### config.mk
export PLATFORM = ihp-sg13g2
export DESIGN_NAME = ps2_keyboard_ctrl_flat
export DESIGN_NICKNAME = d
export VERILOG_FILES = /design/src/rtl/ps2_keyboard_ctrl_pkg.sv /design/src/rtl/ps2_keyboard_ctrl_if.sv /design/src/rtl/ps2_keyboard_ctrl_rx.sv /design/src/rtl/ps2_keyboard_ctrl.sv /design/src/flat_wrapper.sv
export SDC_FILE = /design/constraint.sdc
export NUM_CORES = 1
export LEC_CHECK = 0
export CAP_MARGIN = 20
export CORE_AREA = 20 20 184 187
export DETAILED_ROUTE_END_ITERATION = 8
export DIE_AREA = 0 0 204 207
export DONT_BUFFER_PORTS = 1
export PLACE_DENSITY = 0.77
export SLEW_MARGIN = 20
export SYNTH_ARGS = -nofsm -noshare
export SYNTH_HDL_FRONTEND = slang
export SYNTH_SLANG_ARGS = --single-unit
export TNS_END_PERCENT = 30
### constraint.sdc
create_clock -name clk -period 4.2 [get_ports clk]
set_input_delay 0.84 -clock clk [delete_from_list [all_inputs] [get_ports clk]]
set_output_delay 0.84 -clock clk [all_outputs]
set_load 0.05 [all_outputs]
### src/rtl/ps2_keyboard_ctrl_pkg.sv
// Shared types, scan-code constants and the scan-code to ASCII table for the
// PS/2 keyboard front end. Shifted letters/digits are produced by lut() when
// its shift argument is set; the top only sets it in the SHIFT_CASE_EN build.
package ps2_pkg;

   typedef enum logic [1:0] {
      ST_IDLE    = 2'd0,
      ST_BRK     = 2'd1,
      ST_EXT     = 2'd2,
      ST_EXT_BRK = 2'd3
   } dec_state_t;

   localparam logic [7:0] PS2_BREAK  = 8'hF0;
   localparam logic [7:0] PS2_EXT    = 8'hE0;
   localparam logic [7:0] PS2_LSHIFT = 8'h12;
   localparam logic [7:0] PS2_RSHIFT = 8'h59;

   // Set-2 make code to ASCII; unmapped codes give 0x00.
   function automatic logic [7:0] lut(input logic [7:0] code, input logic shift);
      logic [7:0] a;
      case (code)
         8'h1C: a = 8'h61; 8'h32: a = 8'h62; 8'h21: a = 8'h63; 8'h23: a = 8'h64;
         8'h24: a = 8'h65; 8'h2B: a = 8'h66; 8'h34: a = 8'h67; 8'h33: a = 8'h68;
         8'h43: a = 8'h69; 8'h3B: a = 8'h6A; 8'h42: a = 8'h6B; 8'h4B: a = 8'h6C;
         8'h3A: a = 8'h6D; 8'h31: a = 8'h6E; 8'h44: a = 8'h6F; 8'h4D: a = 8'h70;
         8'h15: a = 8'h71; 8'h2D: a = 8'h72; 8'h1B: a = 8'h73; 8'h2C: a = 8'h74;
         8'h3C: a = 8'h75; 8'h2A: a = 8'h76; 8'h1D: a = 8'h77; 8'h22: a = 8'h78;
         8'h35: a = 8'h79; 8'h1A: a = 8'h7A;
         8'h45: a = 8'h30; 8'h16: a = 8'h31; 8'h1E: a = 8'h32; 8'h26: a = 8'h33;
         8'h25: a = 8'h34; 8'h2E: a = 8'h35; 8'h36: a = 8'h36; 8'h3D: a = 8'h37;
         8'h3E: a = 8'h38; 8'h46: a = 8'h39;
         8'h29: a = 8'h20; 8'h5A: a = 8'h0D; 8'h66: a = 8'h08; 8'h0D: a = 8'h09;
         default: a = 8'h00;
      endcase
      if (shift) begin
         case (a)
            8'h30: a = 8'h29; 8'h31: a = 8'h21; 8'h32: a = 8'h40; 8'h33: a = 8'h23;
            8'h34: a = 8'h24; 8'h35: a = 8'h25; 8'h36: a = 8'h5E; 8'h37: a = 8'h26;
            8'h38: a = 8'h2A; 8'h39: a = 8'h28;
            default: begin
               if (a >= 8'h61 && a <= 8'h7A) a = a - 8'h20;
               else a = a;
            end
         endcase
      end else begin
         a = a;
      end
      return a;
   endfunction

endpackage

### src/rtl/ps2_keyboard_ctrl_if.sv
// Pin and display-side bundle of the PS/2 keyboard controller.
// master: the keyboard/display environment; slave: the controller.
interface ps2_keyboard_ctrl_if;
   logic       ps2_clk;
   logic       ps2_data;
   logic [7:0] make_code;
   logic [7:0] ascii;
   logic [7:0] count;
   logic       key_down;
   logic       frame_err;
   logic       overflow;

   modport master (
      output ps2_clk, ps2_data,
      input  make_code, ascii, count, key_down, frame_err, overflow
   );

   modport slave (
      input  ps2_clk, ps2_data,
      output make_code, ascii, count, key_down, frame_err, overflow
   );
endinterface

### src/rtl/ps2_keyboard_ctrl_rx.sv
// PS/2 receiver: two-flop synchronizers, falling-edge detect on the synced
// clock, 11-bit deframing, start/stop/odd-parity check and mid-frame timeout.
// rx_valid / rx_err are one-cycle pulses on the cycle after the stop-bit edge.
module ps2_rx #(
   parameter int TIMEOUT_CYC = 50000
) (
   input  logic       clk,
   input  logic       rst,
   input  logic       ps2_clk,
   input  logic       ps2_data,
   output logic [7:0] rx_byte,
   output logic       rx_valid,
   output logic       rx_err
);
   localparam int TO_W = $clog2(TIMEOUT_CYC + 1);

   logic [1:0]      clk_sync_r, data_sync_r;
   logic            clk_prev_r;
   logic            fall_s;
   logic [3:0]      bit_cnt_r, bit_cnt_nx_s;
   logic [10:0]     frame_r, frame_nx_s, frame_shift_s;
   logic [TO_W-1:0] idle_cnt_r, idle_cnt_nx_s;
   logic [7:0]      byte_r, byte_nx_s;
   logic            valid_r, valid_nx_s, err_r, err_nx_s;
   logic            good_s;

   assign fall_s        = clk_prev_r & ~clk_sync_r[1];
   assign frame_shift_s = {data_sync_r[1], frame_r[10:1]};
   assign good_s        = ~frame_shift_s[0] & frame_shift_s[10] & (^frame_shift_s[9:1]);

   // Synchronize the pins (idle high) and keep one flop of clock history.
   always_ff @(posedge clk or posedge rst) begin
      if (rst) begin
         clk_sync_r  <= 2'b11;
         data_sync_r <= 2'b11;
         clk_prev_r  <= 1'b1;
      end else begin
         clk_sync_r  <= {clk_sync_r[0], ps2_clk};
         data_sync_r <= {data_sync_r[0], ps2_data};
         clk_prev_r  <= clk_sync_r[1];
      end
   end

   // Next-state for bit counter, shift register, idle timer and result pulses.
   always_comb begin
      bit_cnt_nx_s  = bit_cnt_r;
      frame_nx_s    = frame_r;
      idle_cnt_nx_s = idle_cnt_r;
      byte_nx_s     = byte_r;
      valid_nx_s    = 1'b0;
      err_nx_s      = 1'b0;
      if (fall_s) begin
         frame_nx_s    = frame_shift_s;
         idle_cnt_nx_s = '0;
         if (bit_cnt_r == 4'd10) begin
            bit_cnt_nx_s = 4'd0;
            if (good_s) begin
               valid_nx_s = 1'b1;
               byte_nx_s  = frame_shift_s[8:1];
            end else begin
               err_nx_s = 1'b1;
            end
         end else begin
            bit_cnt_nx_s = bit_cnt_r + 4'd1;
         end
      end else if (bit_cnt_r != 4'd0) begin
         if (idle_cnt_r == TO_W'(TIMEOUT_CYC - 1)) begin
            bit_cnt_nx_s  = 4'd0;
            idle_cnt_nx_s = '0;
         end else begin
            idle_cnt_nx_s = idle_cnt_r + TO_W'(1);
         end
      end else begin
         idle_cnt_nx_s = '0;
      end
   end

   // Deframer state registers.
   always_ff @(posedge clk or posedge rst) begin
      if (rst) begin
         bit_cnt_r  <= 4'd0;
         frame_r    <= 11'd0;
         idle_cnt_r <= '0;
         byte_r     <= 8'h00;
         valid_r    <= 1'b0;
         err_r      <= 1'b0;
      end else begin
         bit_cnt_r  <= bit_cnt_nx_s;
         frame_r    <= frame_nx_s;
         idle_cnt_r <= idle_cnt_nx_s;
         byte_r     <= byte_nx_s;
         valid_r    <= valid_nx_s;
         err_r      <= err_nx_s;
      end
   end

   assign rx_byte  = byte_r;
   assign rx_valid = valid_r;
   assign rx_err   = err_r;
endmodule

### src/rtl/ps2_keyboard_ctrl.sv
// PS/2 keyboard controller top: receiver, byte FIFO and make/break decoder.
// Optional feature macro: SHIFT_CASE_EN (left/right shift tracking that
// switches ASCII to uppercase letters and shifted digit symbols).
module ps2_keyboard_ctrl
   import ps2_pkg::*;
#(
   parameter int FIFO_DEPTH  = 8,
   parameter int TIMEOUT_CYC = 50000
) (
   input logic clk,
   input logic rst,
   ps2_keyboard_ctrl_if.slave bus
);
   localparam int AW = $clog2(FIFO_DEPTH);
   localparam logic [AW:0] PTR_ONE = {{AW{1'b0}}, 1'b1};

   logic [7:0]  rx_byte_s;
   logic        rx_valid_s, rx_err_s;

   logic [7:0]  mem_r [FIFO_DEPTH];
   logic [AW:0] wr_ptr_r, rd_ptr_r;
   logic        full_s, empty_s, wr_en_s, pop_s;
   logic [7:0]  rd_byte_s;
   logic        overflow_r;

   // Decoder hold point; tied inactive in normal operation.
   logic        dec_stall_s;
   assign dec_stall_s = 1'b0;

   dec_state_t  state_r, state_nx_s;
   logic [7:0]  make_code_r, make_code_nx_s, ascii_r, ascii_nx_s, count_r, count_nx_s;
   logic        key_down_r, key_down_nx_s;
   logic        is_shift_s, shift_on_s;

   ps2_rx #(.TIMEOUT_CYC(TIMEOUT_CYC)) u_rx (
      .clk      (clk),
      .rst      (rst),
      .ps2_clk  (bus.ps2_clk),
      .ps2_data (bus.ps2_data),
      .rx_byte  (rx_byte_s),
      .rx_valid (rx_valid_s),
      .rx_err   (rx_err_s)
   );

   assign full_s    = (wr_ptr_r[AW] != rd_ptr_r[AW]) && (wr_ptr_r[AW-1:0] == rd_ptr_r[AW-1:0]);
   assign empty_s   = (wr_ptr_r == rd_ptr_r);
   assign wr_en_s   = rx_valid_s & ~full_s;
   assign pop_s     = ~empty_s & ~dec_stall_s;
   assign rd_byte_s = mem_r[rd_ptr_r[AW-1:0]];

   // FIFO storage; contents are don't-care until written.
   always_ff @(posedge clk) begin
      if (wr_en_s) mem_r[wr_ptr_r[AW-1:0]] <= rx_byte_s;
      else         mem_r[wr_ptr_r[AW-1:0]] <= mem_r[wr_ptr_r[AW-1:0]];
   end

   // FIFO pointers and sticky overflow on a dropped byte.
   always_ff @(posedge clk or posedge rst) begin
      if (rst) begin
         wr_ptr_r   <= '0;
         rd_ptr_r   <= '0;
         overflow_r <= 1'b0;
      end else begin
         if (wr_en_s) wr_ptr_r <= wr_ptr_r + PTR_ONE;
         if (pop_s)   rd_ptr_r <= rd_ptr_r + PTR_ONE;
         if (rx_valid_s && full_s) overflow_r <= 1'b1;
      end
   end

`ifdef SHIFT_CASE_EN
   logic shift_lf_r, shift_lf_nx_s, shift_rt_r, shift_rt_nx_s;

   assign is_shift_s = (rd_byte_s == PS2_LSHIFT) || (rd_byte_s == PS2_RSHIFT);
   assign shift_on_s = shift_lf_r | shift_rt_r;

   // Shift flags: set on make, cleared on break, in both plain and extended form.
   always_comb begin
      shift_lf_nx_s = shift_lf_r;
      shift_rt_nx_s = shift_rt_r;
      if (pop_s && rd_byte_s != PS2_BREAK) begin
         case (state_r)
            ST_IDLE, ST_EXT: begin
               if (rd_byte_s == PS2_LSHIFT) shift_lf_nx_s = 1'b1;
               else if (rd_byte_s == PS2_RSHIFT) shift_rt_nx_s = 1'b1;
               else shift_lf_nx_s = shift_lf_r;
            end
            ST_BRK, ST_EXT_BRK: begin
               if (rd_byte_s == PS2_LSHIFT) shift_lf_nx_s = 1'b0;
               else if (rd_byte_s == PS2_RSHIFT) shift_rt_nx_s = 1'b0;
               else shift_lf_nx_s = shift_lf_r;
            end
            default: shift_lf_nx_s = shift_lf_r;
         endcase
      end else begin
         shift_lf_nx_s = shift_lf_r;
      end
   end

   // Shift flag registers.
   always_ff @(posedge clk or posedge rst) begin
      if (rst) begin
         shift_lf_r <= 1'b0;
         shift_rt_r <= 1'b0;
      end else begin
         shift_lf_r <= shift_lf_nx_s;
         shift_rt_r <= shift_rt_nx_s;
      end
   end
`else
   assign is_shift_s = 1'b0;
   assign shift_on_s = 1'b0;
`endif

   // Decoder next state and output values for the popped byte.
   always_comb begin
      state_nx_s     = state_r;
      make_code_nx_s = make_code_r;
      ascii_nx_s     = ascii_r;
      count_nx_s     = count_r;
      key_down_nx_s  = key_down_r;
      if (pop_s) begin
         case (state_r)
            ST_IDLE, ST_EXT: begin
               if (rd_byte_s == PS2_BREAK) begin
                  state_nx_s = (state_r == ST_IDLE) ? ST_BRK : ST_EXT_BRK;
               end else if (state_r == ST_IDLE && rd_byte_s == PS2_EXT) begin
                  state_nx_s = ST_EXT;
               end else begin
                  state_nx_s = ST_IDLE;
                  if (is_shift_s || (key_down_r && rd_byte_s == make_code_r)) begin
                     make_code_nx_s = make_code_r;
                  end else begin
                     make_code_nx_s = rd_byte_s;
                     ascii_nx_s     = (state_r == ST_EXT) ? 8'h00 : lut(rd_byte_s, shift_on_s);
                     key_down_nx_s  = 1'b1;
                     count_nx_s     = count_r + 8'd1;
                  end
               end
            end
            ST_BRK, ST_EXT_BRK: begin
               state_nx_s = ST_IDLE;
               if (!is_shift_s && rd_byte_s == make_code_r) key_down_nx_s = 1'b0;
               else key_down_nx_s = key_down_r;
            end
            default: state_nx_s = ST_IDLE;
         endcase
      end else begin
         state_nx_s = state_r;
      end
   end

   // Decoder state and registered display outputs.
   always_ff @(posedge clk or posedge rst) begin
      if (rst) begin
         state_r     <= ST_IDLE;
         make_code_r <= 8'h00;
         ascii_r     <= 8'h00;
         count_r     <= 8'h00;
         key_down_r  <= 1'b0;
      end else begin
         state_r     <= state_nx_s;
         make_code_r <= make_code_nx_s;
         ascii_r     <= ascii_nx_s;
         count_r     <= count_nx_s;
         key_down_r  <= key_down_nx_s;
      end
   end

   assign bus.make_code = make_code_r;
   assign bus.ascii     = ascii_r;
   assign bus.count     = count_r;
   assign bus.key_down  = key_down_r;
   assign bus.frame_err = rx_err_s;
   assign bus.overflow  = overflow_r;
endmodule

### src/flat_wrapper.sv
// flat-port wrapper written by rule: the top's interface ports become plain ports
module ps2_keyboard_ctrl_flat import ps2_pkg::*;
#(
   parameter int FIFO_DEPTH  = 8,
   parameter int TIMEOUT_CYC = 50000
)
  (clk, rst, bus_ps2_clk, bus_ps2_data, bus_make_code, bus_ascii, bus_count, bus_key_down, bus_frame_err, bus_overflow);
  ps2_keyboard_ctrl_if bus_i ();
  input logic clk;
  input logic rst;
  input wire logic [$bits(bus_i.ps2_clk)-1:0] bus_ps2_clk;
  input wire logic [$bits(bus_i.ps2_data)-1:0] bus_ps2_data;
  output wire logic [$bits(bus_i.make_code)-1:0] bus_make_code;
  output wire logic [$bits(bus_i.ascii)-1:0] bus_ascii;
  output wire logic [$bits(bus_i.count)-1:0] bus_count;
  output wire logic [$bits(bus_i.key_down)-1:0] bus_key_down;
  output wire logic [$bits(bus_i.frame_err)-1:0] bus_frame_err;
  output wire logic [$bits(bus_i.overflow)-1:0] bus_overflow;
  assign bus_i.ps2_clk = bus_ps2_clk;
  assign bus_i.ps2_data = bus_ps2_data;
  assign bus_make_code = bus_i.make_code;
  assign bus_ascii = bus_i.ascii;
  assign bus_count = bus_i.count;
  assign bus_key_down = bus_i.key_down;
  assign bus_frame_err = bus_i.frame_err;
  assign bus_overflow = bus_i.overflow;
  ps2_keyboard_ctrl #(.FIFO_DEPTH(FIFO_DEPTH), .TIMEOUT_CYC(TIMEOUT_CYC)) u_core (.clk(clk), .rst(rst), .bus(bus_i));
endmodule
==> results of run 1 <==
-- kinds of logic (layout without fill, tap and decap cells) --
kind of cell / Yosys count / after routing / share of synthesized area (%)
AND/OR/NAND/NOR: 189 / 189 / 12.5
flip-flops: 144 / 144 / 53.3
multiplexers: 110 / 110 / 17.1
AO/OA/AOI/OAI: 81 / 81 / 6.04
buffers and inverters: 75 / 131 / 5.25
XOR/XNOR: 52 / 52 / 5.71
other: 2 / 65 / 0.110
-- metal layers --
| layer | global-route usage [%] | up-vias | share of wire, % | wire (µm) |
|---|---|---|---|---|
| Metal5 | 0 | - | 0 | 0 |
| Metal4 | 0.0319 | 0 | 3.4 | 737 |
| Metal3 | 10.3 | 152 | 43 | 9200 |
| Metal2 | 18.2 | 2310 | 54 | 11500 |
| Metal1 | - | 2540 | - | - |
-- flip-flops by register name, indices dropped and copies added (netlist names), 7 cells and up --
signal	count
u_core.mem_r	64
u_core.bus.make_code	8
u_core.bus.count	8
u_core.u_rx.rx_byte	8
u_core.bus.ascii	7
u_core.u_rx.idle_cnt_r	16
u_core.u_rx.frame_r	10
-- final timing paths --
kind	from	to	slack, ns	cells past startpoint
max	u_core.rd_ptr_r[0]	u_core.bus.ascii[2]	1.65	13
min	u_core.u_rx.data_sync_r[0]	u_core.u_rx.data_sync_r[1]	0.19	0
max reg2reg	u_core.rd_ptr_r[0]	u_core.bus.ascii[2]	1.65	13
min reg2reg	u_core.u_rx.data_sync_r[0]	u_core.u_rx.data_sync_r[1]	0.19	0
max in group asynchronous	rst	u_core.bus.ascii[2]	2.72	4
min in group asynchronous	rst	u_core.u_rx.idle_cnt_r[7]	0.78	1
-- power by group through the flow --
stage / sequential [W] / combinational (W) / clock, W
finish: 0.00223 / 0.000689 / 0.00163
global route: 0.00224 / 0.000746 / 0.00171
CTS: 0.00223 / 0.000687 / 0.00164
detailed placement: 0.00224 / 0.000683 / 0
global placement: 0.00223 / 0.000662 / 0
floorplan: 0.00219 / 0.000697 / 0
-- cell usage after synthesis, types with 3 or more instances --
cell type / count
buf_2: 7
nor3_1: 16
dfrbpq_1: 144
nor2b_1: 8
inv_1: 17
a22oi_1: 5
and4_1: 3
nor2_1: 44
and2_1: 12
mux4_1: 13
a21oi_1: 24
nand2_1: 35
nand4_1: 8
a21o_1: 3
nand3_1: 16
and3_1: 3
xor2_1: 17
a221oi_1: 8
nand2b_1: 25
buf_16: 3
mux2_1: 96
buf_4: 3
o21ai_1: 41
nor4_1: 4
buf_1: 43
xnor2_1: 35
or2_1: 9
-- stage by stage --
stage	hold slack (ns)	cells	util, %	setup WS [ns]	cell area (µm²)
floorplan	0.184	716	-	1.76	13700
detailed placement	0.186	707	50.5	1.69	13400
CTS	0.196	772	56.5	1.68	15000
global placement	0.187	707	50.5	1.72	13400
global route	0.198	772	56.5	1.48	15000
finish	0.194	772	56.5	1.65	15000
-- worst register-to-register path: stages, from the launching register on --
cell and delay [ns]:
dfrbpq_1 0.23, buf_1 0.25, mux4_1 0.30, mux2_1 0.20, buf_1 0.18, xnor2_1 0.11, nand4_1 0.17, nor4_2 0.21
a21oi_1 0.20, buf_1 0.17, buf_1 0.15, buf_1 0.13, nand2b_1 0.10, o21ai_1 0.05
-- final cells by class --
type	count	area, µm²
Fill cell	1319	11600
Sequential cell	144	7050
Multi-Input combinational cell	432	5460
Clock buffer	49	1500
Tie cell	65	472
Timing Repair Buffer	49	356
Inverter	17	92.5
Clock inverter	16	87.1
==> metrics, run 1 <==
DRT Wirelength 21,400 µm; Worst Hold Class register to register; sw power 0.000969 W; routed len/inst 27.7 µm; Critical-path top delay cell mux4_1; Crit Path Category register to register; data required time of the worst path 4.44 ns; overall via count from detail_route 5,002; layout cell share with drive strength beyond 1 6.74%; most frequent cells in the layout dfrbpq_1 (144), mux2_1 (96), tiehi (64), buf_1 (49), nor2_1 (44); Worst Tran Pin Value 0.671 ns; Critical Path Fanout Max 8; Yosys top cell area share 53.3%; most used cell, CP buf_1; Congestion Overflow GR 0; Die Footprint 42,200 µm²; fmax 0.392 GHz; Worst Path Arrival 2.79 ns; switch share 21.3%; commonest non-fill, non-tap cell in the layout dfrbpq_1; Final Slew Violations 0; Yosys top cell by area dfrbpq_1; CP max stage delay 0.30 ns; worst skew pair latency 0.37 ns; RSZ-0062 raised after global routing no; Die H 207 µm; antenna fix cells 0; CORE AREA 26,600 µm²; Cell Area, Synth 13,200 µm²; post-synth cell types 36; Inserted Clock Buffers 49; CTS Buffer Depth 3; io pins 31; IO Port Bufs 0; fin crit share 60.8%; htree depth 5; P_int 0.00357 W; vias per inst 6.48; maxcap violations 0; Final Critical Period 2.55 ns; CTS tree done; vias in the first global route 4,995; Top FF cell, synth dfrbpq_1; Final Setup Violations 0; FP Rows 43; Die X 204 µm; DRC viols 0; Cells after Synth 653; total clock sinks 144; failing checks fanout limit; Worst slew margin 73.2%; cts repair resizes 0; Detail Placement HPWL 15,300 µm; setup tns final 0 ns; Detailed Routing Iterations Pass 1 4; routability cong. 0.505; # Taps 0; clock share of power 35.8%; share of power burned in registers 49.0%; root buffer cell buf_8; ANT nets after route 0; DR iter-0 viols 275; CP Launch Type register; outcome finished, violations left; clk slew on worst S/H paths 0.02 ns; max-fanout violation count 1; Post-CTS Hold Fix Bufs 0; Initial Util 49.7%; worst vdd rail ir drop 0.00271 V; pwr dens 302 nW/µm²; Synth Register Bits 144; Synth warnings 1; register area share after synthesis 53.3%; Worst setup EP type register; Syn Area/Cell 20.3 µm²; # nets final 762; Synth area leaders dfrbpq_1 (53%), mux2_1 (13%), xnor2_1 (3.8%); crit path buf inv count 5; Final Hold Viols 0; CP cell instances buf_1 > mux4_1 > mux2_1 > buf_1 > xnor2_1 > nand4_1 > nor4_2 > a21oi_1 > buf_1 > buf_1 > buf_1 > nand2b_1 > o21ai_1; initial antenna violation count 0; combinational cell fraction of total power 15.2%; first-pass GRT wire length 33,900 µm; CP top delay family buffers and inverters; Leak Pwr 832 nW; Power, Total 0.00454 W; Area growth syn-to-layout 13.6%; Clock Skew 0.0122 ns; largest net degree at the start of global routing 17; setup bufs post-CTS 0; All-Layer GR Usage 6.89%
No activity file was read; power rests on OpenSTA's default activity.
==> inputs of run 2 (changes only) <==
- PLACE_DENSITY: 0.77 -> 0.8
- clock period: 4.2 -> 2.23 ns (I/O delays scaled with it)
==> run 2 against run 1 <==
The run still ends with fanout limit unresolved. Combinational power increased by 92%. Via count increased by 2.7%. First-iteration DRC count increased by 13%. Clock skew increased by 0.0040 ns.
==> metrics, run 2 (synthesis gave the netlist of run 1 again) <==
outcome finished, violations left; failing checks fanout limit; commonest non-fill, non-tap cell in the layout dfrbpq_1; # nets final 775 (+1.7%); CP Launch Type register; overall via count from detail_route 5,136 (+2.7%); vias in the first global route 5,236 (+4.8%); max FFs per register 64 (unchanged); Critical-path top delay cell dfrbpq_1; initial antenna violation count 0 (unchanged); Worst Hold Depth 1 (+1); clk slew on worst S/H paths 0.03 ns (about the same); CTS tree done; Die X 204 µm (unchanged); most frequent cells in the layout dfrbpq_1 (144), mux2_1 (96), tiehi (64), buf_1 (56), nor2_1 (44); # Taps 0 (unchanged); worst vdd rail ir drop 0.00670 V (+150%); vias per inst 6.54 (+0.98%); root buffer cell buf_8; first-pass GRT wire length 35,100 µm (+3.7%); Die Footprint 42,200 µm² (unchanged); Fin Hold WS 0.126 ns (-0.0678 ns); fin crit share 94.4% (+34 points); Post-CTS Hold Fix Bufs 0 (unchanged); Initial Util 49.7% (unchanged); Crit Path Category register to register; Detail Placement HPWL 15,300 µm (about the same); DR iter-0 viols 310 (+13%); CP cell instances buf_4 > mux4_1 > mux2_1 > nor2_1 > nand4_1 > o21ai_1 > a21oi_2 > buf_1 > nand3_1 > xnor2_1; Final Slew Violations 0 (unchanged); htree depth 5 (unchanged); Worst setup EP type register; Detailed Routing Iterations Pass 1 4 (unchanged); routed wl Metal4 1040 µm (+41%); Top Metal Used Metal4; max-fanout violation count 1 (unchanged); WL Metal2 11,900 µm (+4.1%); WP depth 10 (-3); worst skew pair latency 0.38 ns (about the same); Clock Skew 0.0162 ns (+0.00402 ns); IO Port Bufs 0 (unchanged); CTS Buffer Depth 3 (unchanged); Metal3 WL 9080 µm (-1.4%); Worst Hold Class primary input to register; setup tns final 0 ns (unchanged); Congestion Overflow GR 0 (unchanged); fmax 0.475 GHz (+21%); routed len/inst 28.1 µm (+1.3%); pwr dens 566 nW/µm² (+87%); maxcap violations 0 (unchanged); Area growth syn-to-layout 14.8%; Final Hold Viols 0 (unchanged); Worst slew margin 72.8% (-0.40 points); Leak Pwr 831 nW (about the same); CP top delay family simple AND/OR/NAND/NOR gates; CORE AREA 26,600 µm² (unchanged); largest net degree at the start of global routing 17 (unchanged); CP max stage delay 0.30 ns (about the same); Inserted Clock Buffers 49 (unchanged); layout cell share with drive strength beyond 1 7.64% (+0.91 points); All-Layer GR Usage 7.09% (+0.20 points); DRT Wirelength 22,100 µm (+3.0%); antenna fix cells 0 (unchanged); Worst Tran Pin Value 0.681 ns (+0.0100 ns); Worst Path Arrival 2.34 ns (-0.45 ns); data required time of the worst path 2.47 ns (-1.97 ns); ANT nets after route 0 (unchanged); Die H 207 µm (unchanged); internal reg-to-reg setup slack 0.12 ns (-1.52 ns); Reg2Reg Depth 10 (-3); Final Setup Violations 0 (unchanged); crit path buf inv count 2 (-3); Critical Path Fanout Max 8 (unchanged); Final Critical Period 2.11 ns (-0.449 ns); io pins 31 (unchanged); RSZ-0062 raised after global routing no; DRC viols 0 (unchanged); routability cong. 0.530 (+4.9%); total clock sinks 144 (unchanged); FP Rows 43 (unchanged)
run 2: cell types whose count changed in the layout (fill, tap and decap cells not counted), sizes merged:
cell,previous run,this run
buf,98,111
run 2: final timing paths:
| path | startpoint | endpoint |
|---|---|---|
| max | u_core.rd_ptr_r[1] | u_core.bus.count[4] |
| min | bus_ps2_clk | u_core.u_rx.clk_sync_r[0] |
| max reg2reg | u_core.rd_ptr_r[1] | u_core.bus.count[4] |
| min reg2reg | u_core.u_rx.clk_sync_r[0] | u_core.u_rx.clk_sync_r[1] |
| max in group asynchronous | rst | u_core.u_rx.clk_prev_r |
| min in group asynchronous | rst | u_core.bus.key_down |
run 2: worst register-to-register path, stage by stage, from the launching register on:
cell and delay [ns]:
dfrbpq_1 0.30, buf_4 0.20, mux4_1 0.26, mux2_1 0.20, nor2_1 0.16, nand4_1 0.22, o21ai_1 0.18, a21oi_2 0.08
buf_1 0.18, nand3_1 0.09, xnor2_1 0.10
run 2: power by group:
group / internal (W) / switching [W] / total, W
registers: 0.00386 / 0.000348 / 0.00421
logic: 0.000741 / 0.000581 / 0.00132
clock network: 0.00215 / 0.000921 / 0.00307
run 2: through the flow:
step | area, µm² | total power, W | worst slack [ns] | util (%) | instances
after global routing | 15200 | 0.00891 | 0.0128 | 57.1 | 785
after CTS | 15200 | 0.00862 | 0.0450 | 57.0 | 783
final | 15200 | 0.00860 | 0.125 | 57.1 | 785
after floorplan | 13700 | 0.00545 | 0.188 | - | 716
after global placement | 13600 | 0.00548 | 0.105 | 51.0 | 718
after detailed placement | 13600 | 0.00553 | 0.0808 | 51.0 | 718
run 2: final cells by class:
class | count | area (µm²)
Clock buffer | 49 | 1500
Clock inverter | 16 | 87.1
Fill cell | 1271 | 11400
Inverter | 17 | 92.5
Multi-Input combinational cell | 432 | 5480
Sequential cell | 144 | 7050
Tie cell | 65 | 472
Timing Repair Buffer | 62 | 495
run 2: what timing repair did:
item / 4_1_cts / 5_1_grt
resized for setup: 0 / 2
setup endpoints to repair: 0 / 21
hold endpoints to repair: 0 / 0
setup buffers: 0 / 2
run 2: layer usage:
| metal | global-route usage, % | up-vias |
|---|---|---|
| Metal5 | 0 | - |
| Metal4 | 0.329 | 0 |
| Metal3 | 10.5 | 165 |
| Metal2 | 18.6 | 2392 |
| Metal1 | - | 2579 |
==> inputs of run 3 (changes only) <==
- SYNTH_HIERARCHICAL: not set -> 1
==> run 3 against run 2 <==
The run still ends with fanout limit unresolved. Worst setup slack better by 0.0044 ns. Final area is 0.66% higher. Sequential cell count stayed put. Total power is 0.16% higher. Clock skew is 0.0066 ns lower. Global-route usage is 0.32 points higher. Sequential share of layout area is 0.29 points lower. Synthesized cell count is 2.1% lower. Critical endpoint is now u_core/bus.ascii[1]. Final cell count is 0.25% higher. Area after synthesis hardly changed. Combinational power is 3% lower.
==> metrics, run 3 <==
DRC viols 0 (unchanged); worst skew pair latency 0.37 ns (about the same); routability cong. 0.478 (-9.7%); most frequent cell after synthesis dfrbpq_1; Yosys top cell by area dfrbpq_1; post-synth cell types 40 (+11%); root buffer cell buf_8; fmax 0.476 GHz (+0.21%); crit path buf inv count 3 (+1); Final Setup Violations 0 (unchanged); Detailed Routing Iterations Pass 1 5 (+1); DR iter-0 viols 391 (+26%); largest net degree at the start of global routing 17 (unchanged); Final Core Density 57.4% (+0.38 points); Metal3 WL 9240 µm (+1.9%); IO Port Bufs 0 (unchanged); Leak Pwr 822 nW (-1.1%); Synth Register Bits 144 (unchanged); CP Launch Type register; overall via count from detail_route 5,302 (+3.2%); Worst Path Arrival 2.35 ns (about the same); pwr dens 564 nW/µm² (-0.50%); CP max stage delay 0.29 ns (about the same); antenna fix cells 0 (unchanged); Final Hold Viols 0 (unchanged); vias in the first global route 5,310 (+1.4%); Worst slew margin 71.6% (-1.3 points); DRT Wirelength 23,200 µm (+5.0%); clk slew on worst S/H paths 0.03 ns (about the same); initial antenna violation count 0 (unchanged); Top FF cell, synth dfrbpq_1; failing checks fanout limit; Worst setup EP type register; max-fanout violation count 1 (unchanged); Syn Area/Cell 20.7 µm² (+2.1%); most used cell, CP buf_1; data required time of the worst path 2.48 ns (about the same); Initial Util 49.7% (about the same); WL Metal2 12,700 µm (+6.4%); Detail Placement HPWL 16,100 µm (+4.9%); Die Footprint 42,200 µm² (unchanged); CP top delay family buffers and inverters; internal reg-to-reg setup slack 0.13 ns (about the same); setup tns final 0 ns (unchanged); CORE AREA 26,600 µm² (unchanged); Worst Hold Class primary input to register; FP Rows 43 (unchanged); Final Critical Period 2.10 ns (-0.00440 ns); Synth area leaders dfrbpq_1 (53%), mux2_1 (14%), mux4_1 (3.7%); Cells after Synth 639 (-2.1%); Synth warnings 5 (+4); io pins 31 (unchanged); Congestion Overflow GR 0 (unchanged); Inserted Clock Buffers 49 (unchanged); register area share after synthesis 53.4% (about the same); fin crit share 94.2% (-0.20 points); Yosys top cell area share 53.4% (about the same); Critical-path top delay cell mux4_1; maxcap violations 0 (unchanged); routed len/inst 29.4 µm (+4.7%); Final Slew Violations 0 (unchanged); Post-CTS Hold Fix Bufs 0 (unchanged); Worst Tran Pin Value 0.713 ns (+0.0316 ns); ANT nets after route 0 (unchanged); vias per inst 6.74 (+3.0%); # Taps 0 (unchanged); total clock sinks 144 (unchanged); placed insts 717 (-0.14%); Die X 204 µm (unchanged); Post-DP Area 13,600 µm² (+0.50%); CP cell instances buf_2 > mux4_1 > mux2_1 > buf_1 > buf_1 > nor2_1 > nand2_1 > nor4_1 > a221oi_1 > a21oi_1; final instance area 15,300 µm² (+0.66%); Critical Path Fanout Max 8 (unchanged); Clock Skew 0.00960 ns (-0.00663 ns); Post-synth top cells dfrbpq_1 (144), mux2_1 (103), nor2_1 (40); layout cell share with drive strength beyond 1 9.02% (+1.4 points); max FFs per register 64 (unchanged); routed wl Metal4 1190 µm (+15%); first-pass GRT wire length 36,400 µm (+3.8%); outcome finished, violations left; CTS Buffer Depth 3 (unchanged); # nets final 777 (+0.26%); CTS tree done; All-Layer GR Usage 7.41% (+0.32 points); htree depth 5 (unchanged); most frequent cells in the layout dfrbpq_1 (143), mux2_1 (103), tiehi (64), buf_1 (58), nor2_1 (40); commonest non-fill, non-tap cell in the layout dfrbpq_1; Cell Area, Synth 13,200 µm² (about the same); Area growth syn-to-layout 15.7%; Crit Path Category register to register; Cell Count, Final, Fillers Out 787 (+0.25%); worst vdd rail ir drop 0.00573 V (-14%); Die H 207 µm (unchanged)
run 3: final cells by class:
| class | count | area, µm² |
|---|---|---|
| Clock inverter | 16 | 87.1 |
| Tie cell | 65 | 472 |
| Multi-Input combinational cell | 431 | 5550 |
| Timing Repair Buffer | 68 | 528 |
| Inverter | 14 | 81.6 |
| Clock buffer | 49 | 1500 |
| Fill cell | 1290 | 11300 |
| Sequential cell | 144 | 7060 |
run 3: layer usage:
layer / vias up / GRT usage, % / part of all wire, %
Metal5: - / 0 / 0.052
Metal2: 2495 / 20.1 / 55
Metal1: 2569 / - / -
Metal3: 234 / 10.5 / 40
Metal4: 4 / 0.234 / 5.1
run 3: cell families (layout without fill, tap and decap cells):
logic type	after synthesis	in the layout	share of synthesized area, %
flops	144	144	53.4
simple gates	185	185	12.6
xor+xnor	51	51	5.60
compound gates	78	78	5.83
mux	117	117	18.0
other cells	2	65	0.110
buf+inv	62	147	4.46
run 3: worst paths after layout:
check	start	endpoint	cells past startpoint
setup / recovery	u_core/rd_ptr_r[0]	u_core/bus.ascii[1]	10
hold reg to reg	u_core/u_rx/data_sync_r[0]	u_core/u_rx/data_sync_r[1]	0
min in group asynchronous	rst	u_core/bus.count[3]	1
setup reg to reg	u_core/rd_ptr_r[0]	u_core/bus.ascii[1]	10
hold / removal	bus_ps2_clk	u_core/u_rx/clk_sync_r[0]	1
max in group asynchronous	rst	u_core/bus.make_code[6]	3
run 3: timing repair:
item | in CTS | in global routing
gates resized for setup | 0 | 4
setup buffers | 0 | 5
setup endpoints to repair | 0 | 35
hold endpoints to repair | 0 | 0
run 3: where the power goes:
part	internal, W	switching [W]	total (W)
combinational	0.000717	0.000562	0.00128
sequential	0.00388	0.000369	0.00425
clock	0.00215	0.000937	0.00308
total	0.00674	0.00187	0.00861
run 3: per-stage QoR:
stage / hold slack [ns] / worst slack (ns) / power (W)
global placement: 0.186 / 0.143 / 0.00544
CTS: 0.109 / 0.0324 / 0.00859
finish: 0.130 / 0.129 / 0.00861
global route: 0.105 / -0.00579 / 0.00887
detailed placement: 0.189 / 0.0676 / 0.00550
floorplan: 0.184 / 0.615 / 0.00535
